<file path="config.mk">
export PLATFORM = asap7
export DESIGN_NAME = xor_tree_pipe
export DESIGN_NICKNAME = d
export VERILOG_FILES = /design/src/rtl/xor_tree_pipe.sv
export SDC_FILE = /design/constraint.sdc
export NUM_CORES = 1
export LEC_CHECK = 0
export BUFFER_PORTS_ARGS = -buffer_cell BUFx2_ASAP7_75t_R
export CORE_MARGIN = 1.2
export CORE_UTILIZATION = 53
export CORNER = BC
export CTS_BUF_LIST = BUFx4_ASAP7_75t_R
export DETAILED_ROUTE_END_ITERATION = 12
export PLACE_DENSITY_LB_ADDON = 0.25
export RECOVER_POWER = 100
export SYNTH_ARGS = -nofsm -noshare
export SYNTH_HDL_FRONTEND = slang
export SYNTH_SLANG_ARGS = --single-unit
</file>
<file path="constraint.sdc">
# times in ps, capacitances in fF
create_clock -name i_clk -period 160 [get_ports i_clk]
set_input_delay 8 -clock i_clk [delete_from_list [all_inputs] [get_ports i_clk]]
set_output_delay 8 -clock i_clk [all_outputs]
set_load 1 [all_outputs]
</file>
<file path="src/rtl/xor_tree_pipe.sv">
`timescale 1ns/1ps
// -----------------------------------------------------------------------------
// xor_tree_pipe
//
// Pipelined, parametrised XOR reduction of NUM_VEC vectors of WIDTH bits.
// Each vector is first gated by its mask bit. The gated vectors are then
// reduced through a balanced binary tree, with a register stage after every
// tree level. Stages move data with a valid/ready handshake. A stage accepts
// new data whenever it is empty or its successor is accepting, so bubbles
// collapse even while the output is stalled.
//
// Ports
//   i_clk         : clock, all state changes on the rising edge
//   i_rst         : synchronous active-high reset, clears all stages
//   i_in_vectors  : NUM_VEC*WIDTH concatenated vectors, vector 0 in the LSBs
//   i_in_mask     : per-vector enable, 0 replaces that vector with zero
//   i_in_valid    : an input transaction is present
//   o_in_ready    : the input is accepted this cycle
//   o_out_xor     : XOR of the masked vectors of the oldest transaction
//   o_out_valid   : o_out_xor holds a result
//   i_out_ready   : the consumer takes the result this cycle
// -----------------------------------------------------------------------------
module xor_tree_pipe #(
  parameter int NUM_VEC = 5,
  parameter int WIDTH   = 31
) (
  input  logic                     i_clk,
  input  logic                     i_rst,
  input  logic [NUM_VEC*WIDTH-1:0] i_in_vectors,
  input  logic [NUM_VEC-1:0]       i_in_mask,
  input  logic                     i_in_valid,
  output logic                     o_in_ready,
  output logic [WIDTH-1:0]         o_out_xor,
  output logic                     o_out_valid,
  input  logic                     i_out_ready
);

  // One register stage per tree level; a single vector still gets one stage.
  localparam int DEPTH = (NUM_VEC <= 32'sd1) ? 32'sd1 : $clog2(NUM_VEC);

  // Number of elements present at a given tree level (level 0 = inputs).
  function automatic int level_count(input int level);
    int n;
    n = NUM_VEC;
    for (int k = 0; k < level; k++) begin
      n = (n + 32'sd1) / 32'sd2;
    end
    return n;
  endfunction

  logic [NUM_VEC*WIDTH-1:0] w_level0;
  logic [DEPTH-1:0]         w_valid;
  logic [DEPTH-1:0]         w_en;

  // Gate each input vector with its mask bit ahead of the first stage.
  always_comb begin
    w_level0 = '0;
    for (int i = 0; i < NUM_VEC; i++) begin
      if (i_in_mask[i]) begin
        w_level0[i*WIDTH +: WIDTH] = i_in_vectors[i*WIDTH +: WIDTH];
      end else begin
        w_level0[i*WIDTH +: WIDTH] = '0;
      end
    end
  end

  // Stage k may load when the consumer is ready or any stage from k to the
  // output is empty; written without a chained vector so no comb loop forms.
  always_comb begin
    w_en = '0;
    for (int k = 0; k < DEPTH; k++) begin
      w_en[k] = i_out_ready;
      for (int j = k; j < DEPTH; j++) begin
        w_en[k] = w_en[k] | ~w_valid[j];
      end
    end
  end

  for (genvar s = 0; s < DEPTH; s++) begin : g_stage
    localparam int N_IN  = level_count(s);
    localparam int N_OUT = level_count(s + 32'sd1);

    logic [N_IN*WIDTH-1:0]  w_src;
    logic                   w_vin;
    logic [N_OUT*WIDTH-1:0] w_next;
    logic [N_OUT*WIDTH-1:0] r_data;
    logic                   r_valid;

    if (s == 32'sd0) begin : g_first
      assign w_src = w_level0;
      assign w_vin = i_in_valid;
    end else begin : g_inner
      assign w_src = g_stage[s-1].r_data;
      assign w_vin = g_stage[s-1].r_valid;
    end

    // Pairwise XOR of adjacent elements; an odd trailing element is
    // forwarded unchanged to keep the tree balanced.
    for (genvar j = 0; j < N_OUT; j++) begin : g_pair
      if ((32'sd2 * j + 32'sd1) < N_IN) begin : g_xor
        assign w_next[j*WIDTH +: WIDTH] =
          w_src[(32'sd2*j)*WIDTH +: WIDTH] ^ w_src[(32'sd2*j + 32'sd1)*WIDTH +: WIDTH];
      end else begin : g_pass
        assign w_next[j*WIDTH +: WIDTH] = w_src[(32'sd2*j)*WIDTH +: WIDTH];
      end
    end

    // Stage register: reset clears data and valid, otherwise load on enable.
    always_ff @(posedge i_clk) begin
      if (i_rst) begin
        r_data  <= '0;
        r_valid <= 1'b0;
      end else if (w_en[s]) begin
        r_data  <= w_next;
        r_valid <= w_vin;
      end else begin
        r_data  <= r_data;
        r_valid <= r_valid;
      end
    end

    assign w_valid[s] = r_valid;
  end

  // in_ready is combinational from out_ready; there is no skid buffer.
  assign o_in_ready  = w_en[0];
  assign o_out_valid = w_valid[DEPTH-1];
  assign o_out_xor   = g_stage[DEPTH-1].r_data;

endmodule

</file>
==> metrics, run 1 <==
WL per Instance=1.81 um; CTS tree=built; Die H=18.6 um; Worst Path Required=209 ps; commonest non-fill, non-tap cells in the layout=486 x BUFx2, 189 x DFFHQNx1, 158 x OA21x2, 127 x INVx1, 123 x NAND2x1; Total GRT Usage=10.2%; setup TNS=-1629 ps; nets=1700; fin crit period=178 ps; H-tree depth=4; Finished Cell Area=184 um^2; busiest layer in global routing=M2; clock buffer count from CTS=17; drt first pass iters=4; M2 GRT Util=24.8%; Hold Fails Final Rpt=0; Mapped Cells=1050; Worst-Skew Late Latency=59 ps; DR iter-0 viols=176; Final Skew=4.69 ps; critical path peak fanout=12; Rows=59; HPWL after DPL=1890 um; core area=256 um^2; Clock transition at path regs=23 ps; I/O Pins=197; fillcell total=1208; die width=18.6 um; Final Wtd Congestion=0.531; initial core utilization=54.1%; Rel. slew slack=71.5%; power share of the clock group=25.4%; Final setup viols=155; Final period util=111%; pin count of the biggest net entering global routing=42; vias in the first global route=9923; DIE AREA=345 um^2; DP Cell Count=1331; commonest non-fill, non-tap cell in the layout=BUFx2; CP endpoint kind=flop; total grt overflow=0; synth unique cells=17; M3 usage=18.8%; GR Util M4=3.44%; cell area after synthesis=139 um^2; slew of the pin with the lowest slew margin=91.2 ps; max-cap violation count=0; Ant. Diodes=0; Pint=2.90 mW; DRC viols=0; share of layout cells above drive strength 1=67.8%; RSZ-0062 raised after global routing=yes; CTS Buffer Depth=2; Final Max Tran Viols=0; Leak=132 nW; Sw Ratio=27.2%; final cell count without fillers=1667; Startpoint Class=flop; slowest CP cell=DFFHQNx1; slowest stage delay, CP=47 ps; Area growth syn-to-layout=32.8%; Critical Path, Cell by Cell=NOR2x2, AND3x4, INVx6, BUFx6f, BUFx3, AND3x1, OA21x2; sequential area share after synthesis=39.8%; failing checks=setup timing; max frequency=5.61 GHz; CTS sink cnt=189; Data arrival, critical path=227 ps; synthesized flop and latch total=189; outcome=finished, violations left; total power=3.98 mW; crit path kind=flop to flop; I/O Buffers=196; Placed Instance Area=155 um^2; post-place setup slack=-6.64 ps; total wire length=3020 um; Root Buffer Master=BUFx4; Final ANT Viol Nets=0; first-pass GRT wire length=4670 um; YS warnings=1; Util after Layout=71.8%; Hold/Removal Path Class=input port to flop; WHS=1.65 ps; combinational share of power=24.3%; final worst slack=-18.2 ps; maximum vdd drop=0.0103 V; Sequential Power Share=50.2%; Net Count, Synth=1214; net switching power=1.08 mW; pwr/cell area=21600 nW/um^2; Mean Syn Cell Area=0.132 um^2; routed vias=10.5k; vias per cell=6.28
==> repair_timing <==
action,CTS,global route
setup endpoints to repair,87,127
hold endpoints to repair,95,18
pin swaps,1,4
setup buffers,2,6
gates resized for setup,9,36
hold buffers,274,15
gates cloned,0,7
==> cells by family after synthesis <==
logic type      Yosys count  synth area share [%]
flops                   189                  39.8
buf+inv                 204                  8.56
xor+xnor                124                  14.3
compound gates          251                  19.5
simple gates            282                  17.9
==> per-layer routing <==
layer	vias up	routed length [um]
M1	4306	-
M2	5520	1270
M6	0	0
M3	533	1370
M5	0	123
M4	105	259
M7	-	0
==> worst paths after layout <==
path	start	endpoint	slack, ps	depth (start not counted)
setup / recovery	o_out_valid$_SDFFE_PP0P_	g_stage[0].r_data[79]$_SDFFE_PP0P_	-18	7
setup reg to reg	o_out_valid$_SDFFE_PP0P_	g_stage[0].r_data[79]$_SDFFE_PP0P_	-18	7
hold / removal	i_in_mask[4]	g_stage[0].r_data[81]$_SDFFE_PP0P_	2	3
hold reg to reg	g_stage[0].r_valid$_SDFFE_PP0P_	g_stage[1].r_valid$_SDFFE_PP0P_	48	2
==> flip-flops by register name, summed over array words and instances, names as in the netlist <==
signal / count
g_stage.r_data: 155
o_out_valid: 1
g_stage.r_valid: 2
o_out_xor: 31
==> power by group through the flow <==
stage	clock network (mW)	logic (mW)	registers, mW
final	1.01	0.969	2.00
after floorplan	0	0.606	2.06
after global placement	0	0.770	2.07
after detailed placement	0	0.774	2.07
after global routing	1.07	1.01	2.01
after CTS	1.02	0.952	2.00
==> cell usage after synthesis <==
library cell	n	share of area [%]
DFFHQNx1	189	40
OA21x2	158	12
INVx1	129	4.1
NAND2x1	124	7.8
OA211x2	93	7.8
BUFx2	67	3.5
AND2x2	62	3.9
XNOR2x2	62	7.2
XOR2x2	62	7.2
AND3x1	32	2.0
NOR2x1	31	2.0
OR2x2	31	2.0
BUFx6f	5	0.53
BUFx12f	2	0.38
INVx4	1	0.063
NOR2x2	1	0.11
NOR3x1	1	0.12
==> critical path: cells and delay by family (launching register included) <==
family | cells | cell delay [ps]
buffers and inverters | 3 | 49
flip-flops | 1 | 47
AO/OA/AOI/OAI | 1 | 16
AND/OR/NAND/NOR | 3 | 51
==> layout make-up <==
cell class | instances | area [um^2] | share of cell area [%]
Clock buffer | 17 | 1.74 | 0.943
Tap cell | 118 | 3.44 | 1.87
Timing Repair Buffer | 541 | 43.9 | 23.9
Clock inverter | 15 | 2.04 | 1.11
Inverter | 130 | 5.80 | 3.15
Multi-Input combinational cell | 657 | 72.0 | 39.1
Sequential cell | 189 | 55.1 | 29.9
Power figures use the tool's default switching activity.
==> inputs of run 2 (changes only) <==
--- a/config.mk
+++ b/config.mk
@@ -6,8 +6,10 @@
 export NUM_CORES = 1
 export LEC_CHECK = 0
 export BUFFER_PORTS_ARGS = -buffer_cell BUFx2_ASAP7_75t_R
+export CELL_PAD_IN_SITES_DETAIL_PLACEMENT = 1
+export CELL_PAD_IN_SITES_GLOBAL_PLACEMENT = 1
 export CORE_MARGIN = 1.2
-export CORE_UTILIZATION = 53
+export CORE_UTILIZATION = 41
 export CORNER = BC
 export CTS_BUF_LIST = BUFx4_ASAP7_75t_R
 export DETAILED_ROUTE_END_ITERATION = 12
==> run 2 against run 1 <==
Against the previous run: the flow still finishes with violations (setup timing); via count up 2.4%; setup slack got worse by 6.1 ps; register-to-register slack worse by 6 ps; clock skew up 0.68 ps; power grew 1.4%; combinational power is 2.8% higher; non-clock buffer count rose by 31; sequential power hardly changed; highest routed layer unchanged.
==> metrics, run 2 (synthesis results as in run 1) <==
final worst slack=-24.3 ps (-6.13 ps); DRC viols=0 (unchanged); CP endpoint kind=flop; Final period util=115% (+3.8 points); max-cap violation count=0 (unchanged); slowest stage delay, CP=48 ps (about the same); commonest non-fill, non-tap cells in the layout=510 x BUFx2, 189 x DFFHQNx1, 158 x OA21x2, 126 x INVx1, 107 x NAND2x1; total wire length=3550 um (+18%); routed vias=10.7k (+2.4%); Worst R2R Start=o_out_valid$_SDFFE_PP0P_; commonest non-fill, non-tap cell in the layout=BUFx2; fin crit period=184 ps (+6.13 ps); vias per cell=6.25 (-0.45%); DR iter-0 viols=143 (-19%); share of layout cells above drive strength 1=69.6% (+1.8 points); setup TNS=-2096 ps (-467 ps); Final Wtd Congestion=0.542 (+2.1%); Hold Path Cell Cnt=5 (+2); maximum vdd drop=0.00829 V (-19%); pin count of the biggest net entering global routing=48 (+14%); CTS sink cnt=189 (unchanged); I/O Buffers=196 (unchanged); DIE AREA=432 um^2 (+25%); Ant. Diodes=0 (unchanged); Area growth syn-to-layout=36.9%; first-pass GRT wire length=5250 um (+12%); nets=1732 (+1.9%); Rows=67 (+14%); Worst Path Buf+Inv=4 (+1); top cell family by delay on the critical path=buffers and inverters; outcome=finished, violations left; Final Skew=5.37 ps (+0.679 ps); Root Buffer Master=BUFx4; H-tree depth=4 (unchanged); Die H=20.8 um (+12%); RSZ-0062 raised after global routing=yes; crit path kind=flop to flop; Worst-Skew Late Latency=60 ps (+2 ps); die width=20.8 um (+12%); fillcell total=2429 (+100%); final cell count without fillers=1715 (+2.9%); slew of the pin with the lowest slew margin=86.0 ps (-5.19 ps); Data arrival, critical path=235 ps (+7 ps); Startpoint Class=flop; clock buffer count from CTS=17 (unchanged); Hold Path Origin=i_in_vectors[7]; post-place setup slack=-9.61 ps (-2.97 ps); drt first pass iters=4 (unchanged); Hold/Removal Path Class=input port to flop; Final Max Tran Viols=0 (unchanged); Critical Path Source=o_out_valid$_SDFFE_PP0P_; critical path peak fanout=11 (-1); Total GRT Usage=9.41% (-0.79 points); failing checks=setup timing; initial core utilization=41.9% (-12 points); CTS tree=built; Most flops, register=g_stage.r_data; WHS=3.23 ps (+1.57 ps); slowest CP cell=DFFHQNx1; Final setup viols=154 (-0.65%); pwr/cell area=21300 nW/um^2 (-1.6%); total grt overflow=0 (unchanged); core area=331 um^2 (+29%); Rel. slew slack=73.1% (+1.6 points); r2r worst-path depth=8 (+1); Critical Path, Cell by Cell=NOR2x2, AND3x4, INVx8, BUFx6f, BUFx12f, BUFx12f, AND3x1, OA21x2; CTS Buffer Depth=2 (unchanged); vias in the first global route=10.5k (+6.1%); Largest register FFs=155 (unchanged); I/O Pins=197 (unchanged); Hold Fails Final Rpt=0 (unchanged); HPWL after DPL=2050 um (+8.7%); WL per Instance=2.07 um (+14%); Worst path most repeated cell=BUFx12f; Leak=140 nW (+5.6%); Worst Path Required=210 ps (about the same); Final ANT Viol Nets=0 (unchanged); DP Cell Count=1343 (+0.90%); CP Depth=8 (+1); Clock transition at path regs=24 ps (about the same); max frequency=5.42 GHz (-3.3%)
==> run 2: layout make-up <==
class | count | area [um^2] | share of cell area, %
clock inverters | 14 | 2.03 | 1.07
flip-flops and latches | 189 | 55.1 | 29.0
repair buffers | 572 | 47.7 | 25.1
clock buffers | 18 | 1.84 | 0.968
multi-input cells | 658 | 73.4 | 38.7
inverters | 130 | 5.85 | 3.08
well taps | 134 | 3.91 | 2.06
==> run 2: path summary, 6_finish.rpt <==
kind	endpoint	slack [ps]
setup / recovery	g_stage[0].r_data[82]$_SDFFE_PP0P_	-24
hold / removal	g_stage[0].r_data[7]$_SDFFE_PP0P_	3
setup reg to reg	g_stage[0].r_data[82]$_SDFFE_PP0P_	-24
hold reg to reg	g_stage[1].r_valid$_SDFFE_PP0P_	48
==> run 2: what timing repair did <==
| item | 4_1_cts | 5_1_grt |
|---|---|---|
| setup buffers | 4 | 3 |
| cloned | 13 | 6 |
| pin swaps | 2 | 4 |
| hold buffers | 279 | 35 |
| endpoints found under the setup margin | 170 | 187 |
| hold endpoints to repair | 95 | 36 |
| gates resized for setup | 42 | 35 |
==> run 2: power by group <==
part	total (mW)	internal [mW]	switching (mW)
combinational	0.996	0.670	0.326
clock	1.04	0.338	0.702
sequential	2.01	1.92	0.0847
==> run 2: worst register-to-register path, stage by stage, from the launching register on <==
cell and delay, ps:
DFFHQNx1 48, NOR2x2 11, AND3x4 23, INVx8 8
BUFx6f 17, BUFx12f 16, BUFx12f 19, AND3x1 19
OA21x2 16
==> run 2: through the flow <==
| step | utilization, % | power [mW] | area (um^2) |
|---|---|---|---|
| finish | 57.3 | 4.04 | 190 |
| global route | 57.3 | 4.15 | 190 |
| CTS | 55.6 | 4.01 | 184 |
| detailed placement | 47.0 | 2.85 | 156 |
| global placement | 47.0 | 2.85 | 156 |
| floorplan | - | 2.67 | 139 |
==> run 2: metal layers <==
metal  vias up  routed length [um]  GRT usage (%)
M7           -                   0              0
M6           0                   0              0
M5           0                 140           2.70
M4         134                 207           3.02
M3         417                1660           18.2
M2        5796                1540           22.0
M1        4370                   -              -
==> inputs of run 3 (changes only) <==
--- a/config.mk
+++ b/config.mk
@@ -5,14 +5,16 @@
 export SDC_FILE = /design/constraint.sdc
 export NUM_CORES = 1
 export LEC_CHECK = 0
+export ABC_AREA = 1
 export BUFFER_PORTS_ARGS = -buffer_cell BUFx2_ASAP7_75t_R
 export CELL_PAD_IN_SITES_DETAIL_PLACEMENT = 1
 export CELL_PAD_IN_SITES_GLOBAL_PLACEMENT = 1
 export CORE_MARGIN = 1.2
 export CORE_UTILIZATION = 41
 export CORNER = BC
-export CTS_BUF_LIST = BUFx4_ASAP7_75t_R
+export CTS_BUF_LIST = BUFx16f_ASAP7_75t_R
 export DETAILED_ROUTE_END_ITERATION = 12
+export GPL_TIMING_DRIVEN = 0
 export PLACE_DENSITY_LB_ADDON = 0.25
 export RECOVER_POWER = 100
 export SYNTH_ARGS = -nofsm -noshare
==> run 3 against run 2 <==
Against the previous run: the run still ends with setup timing unresolved; combinational power grew 7%; power is 23% higher; die area increased by 10%; maximum frequency rose by 5.8%; critical endpoint is now g_stage[0].r_valid$_SDFFE_PP0P_; largest cell class unchanged; largest power group unchanged.
==> metrics, run 3 <==
Net Count, Synth=1376 (+13%); max frequency=5.74 GHz (+5.8%); CTS Buffer Depth=2 (unchanged); M3 routed WL=1690 um (+1.6%); vias in the first global route=11.2k (+6.8%); Die H=21.8 um (+4.9%); Worst-Skew Late Latency=49 ps (-11 ps); final worst slack=-14.2 ps (+10.1 ps); clock buffer count from CTS=17 (unchanged); crit path kind=flop to flop; share of layout cells above drive strength 1=46.4% (-23 points); fillcell total=2666 (+9.8%); Data arrival, critical path=215 ps (-19 ps); drt first pass iters=3 (-1); Area growth syn-to-layout=33.4%; Mapped Cells=1212 (+15%); Root Buffer Master=BUFx16f; CP endpoint kind=flop; vias per cell=5.93 (-5.1%); leading post-synthesis cells by cell area=DFFHQNx1 36%, NAND2x1 14%, NOR2x1 7.0%, OAI21x1 7.0%, XNOR2x2 6.4%; core area=371 um^2 (+12%); Most flops, register=g_stage.r_data; DRT M2 WL=1460 um (-5.0%); nets=1814 (+4.7%); CTS tree=built; Final period util=109% (-6.3 points); cell area after synthesis=154 um^2 (+11%); Synth area leader=DFFHQNx1; Clock transition at path regs=13 ps (-11 ps); initial core utilization=41.6% (-0.22 points); slew of the pin with the lowest slew margin=57.5 ps (-28.5 ps); WHS=4.91 ps (+1.68 ps); H-tree depth=4 (unchanged); YS warnings=1 (unchanged); maximum vdd drop=0.0117 V (+41%); post-place setup slack=-26.0 ps (-16.4 ps); Hold/Removal Path Class=input port to flop; Leak=142 nW (+1.4%); first-pass GRT wire length=5570 um (+6.1%); total wire length=3480 um (-1.9%); count leader, synth=NAND2x1; slowest stage delay, CP=44 ps (-4 ps); Final Max Tran Viols=0 (unchanged); I/O Pins=197 (unchanged); Total GRT Usage=8.97% (-0.44 points); commonest non-fill, non-tap cell in the layout=BUFx2; Final ANT Viol Nets=0 (unchanged); Hold Fails Final Rpt=0 (unchanged); DRC viols=0 (unchanged); critical path peak fanout=7 (-4); pwr/cell area=24100 nW/um^2 (+13%); I/O Buffers=195 (-0.51%); Final Skew=5.27 ps (-0.101 ps); Rows=71 (+6.0%); Rel. slew slack=82.0% (+8.9 points); Synth async-reset ratio=0% (unchanged); Ant. Diodes=0 (unchanged); Mean Syn Cell Area=0.127 um^2 (-3.6%); fin crit period=174 ps (-10.1 ps); synth cell count leaders=248 x NAND2x1, 189 x DFFHQNx1, 127 x INVx1, 124 x NOR2x1, 93 x OAI21x1; WL per Instance=1.93 um (-6.8%); outcome=finished, violations left; sequential area share after synthesis=35.7% (-4.0 points); Startpoint Class=flop; total grt overflow=0 (unchanged); die width=21.8 um (+4.9%); Finished Cell Area=206 um^2 (+8.5%); DR iter-0 viols=92 (-36%); pin count of the biggest net entering global routing=18 (-63%); Worst path most repeated cell=BUFx6f; routed vias=10.7k (-0.075%); Worst Path Required=201 ps (-9 ps); max-cap violation count=0 (unchanged); Final Wtd Congestion=0.543 (+0.30%); synthesized flop and latch total=189 (unchanged); area share of the largest cell type after synthesis=35.7% (-4.0 points); slowest CP cell=DFFHQNx1; Placed Instance Area=173 um^2 (+11%); Critical Path, Cell by Cell=NOR2x2, BUFx6f, NAND2x2, BUFx6f, NOR2x2, BUFx6f, OA21x2; Final setup viols=146 (-5.2%); synth unique cells=20 (+3); failing checks=setup timing; Top FF cell, synth=DFFHQNx1; DR WL M4=217 um (+4.8%); DIE AREA=475 um^2 (+10%); commonest non-fill, non-tap cells in the layout=432 x BUFx2, 228 x NAND2x1, 189 x DFFHQNx1, 129 x INVx1, 93 x OAI21x1; RSZ-0062 raised after global routing=yes; CTS sink cnt=189 (unchanged); HPWL after DPL=2540 um (+24%); Largest register FFs=155 (unchanged)
## run 3: changes by cell type after synthesis, moves of 31 or more
cell     delta
OAI21x1    +93
OA211x2    -93
OR2x2      -31
AOI21x1    +62
OA21x2    -155
AND2x2     -31
NOR2x1     +93
NAND2x1   +124
NAND3x1    +31
AO21x1     +31
## run 3: critical path: cells and delay by family, from the launching register on
| kind | cells | cell delay, ps |
|---|---|---|
| buf+inv | 3 | 54 |
| simple gates | 3 | 46 |
| flops | 1 | 44 |
| compound gates | 1 | 18 |
## run 3: layout make-up
cell class                      count  area (um^2)  share of cell area, %
Clock buffer                       17         5.45                   2.65
Multi-Input combinational cell    816         92.4                   44.9
Inverter                          129         5.72                   2.78
Tap cell                          142         4.14                   2.01
Buffer                             80         8.65                   4.20
Timing Repair Buffer              417         32.1                   15.6
Sequential cell                   189         55.1                   26.8
Clock inverter                     15         2.43                   1.18
## run 3: final timing paths
| path | startpoint | end | slack, ps | depth (start not counted) |
|---|---|---|---|---|
| hold reg to reg | g_stage[0].r_data[74]$_SDFFE_PP0P_ | g_stage[1].r_data[43]$_SDFFE_PP0P_ | 44 | 2 |
| hold / removal | i_in_vectors[38] | g_stage[0].r_data[7]$_SDFFE_PP0P_ | 5 | 6 |
| setup / recovery | o_out_valid$_SDFFE_PP0P_ | g_stage[0].r_valid$_SDFFE_PP0P_ | -14 | 7 |
| setup reg to reg | o_out_valid$_SDFFE_PP0P_ | g_stage[0].r_valid$_SDFFE_PP0P_ | -14 | 7 |
## run 3: logic make-up after synthesis
| kind of cell | after synthesis | share of synthesized area, % |
|---|---|---|
| xor gates and xnor gates | 124 | 12.9 |
| buffers and inverters | 209 | 7.59 |
| AOI/OAI and AO/OA | 189 | 13.7 |
| DFF | 189 | 35.7 |
| and+or+nand+nor | 501 | 30.2 |
## run 3: metrics by stage
| step | instances | TNS (ps) | power (mW) | util [%] |
|---|---|---|---|---|
| 6_report | 1805 | -1338 | 4.95 | 55.6 |
| 5_1_grt | 1805 | -2185 | 5.09 | 55.6 |
| 4_1_cts | 1801 | -1263 | 4.95 | 54.5 |
| 3_5_place_dp | 1549 | -2340 | 2.97 | 46.8 |
| 3_3_place_gp | 1549 | -2293 | 2.96 | 46.8 |
| 2_1_floorplan | 1212 | -226 | 2.77 | - |
## run 3: per-layer routing
metal | GRT usage (%) | share of wire, %
M7 | 0 | 0
M6 | 0 | 0
M5 | 2.32 | 3.2
M4 | 2.99 | 6.2
M3 | 18.4 | 49
M2 | 19.9 | 42
## run 3: power breakdown
group	internal (mW)	switching, mW
Sequential	1.94	0.0954
Clock	1.03	0.813
Combinational	0.605	0.466
## run 3: repair_timing
action,CTS,global route
endpoints found under the setup margin,146,175
pin swaps,16,69
gates cloned,13,0
hold buffers,195,0
endpoints found under the hold margin,96,0
setup buffers,12,4
resized for setup,100,78
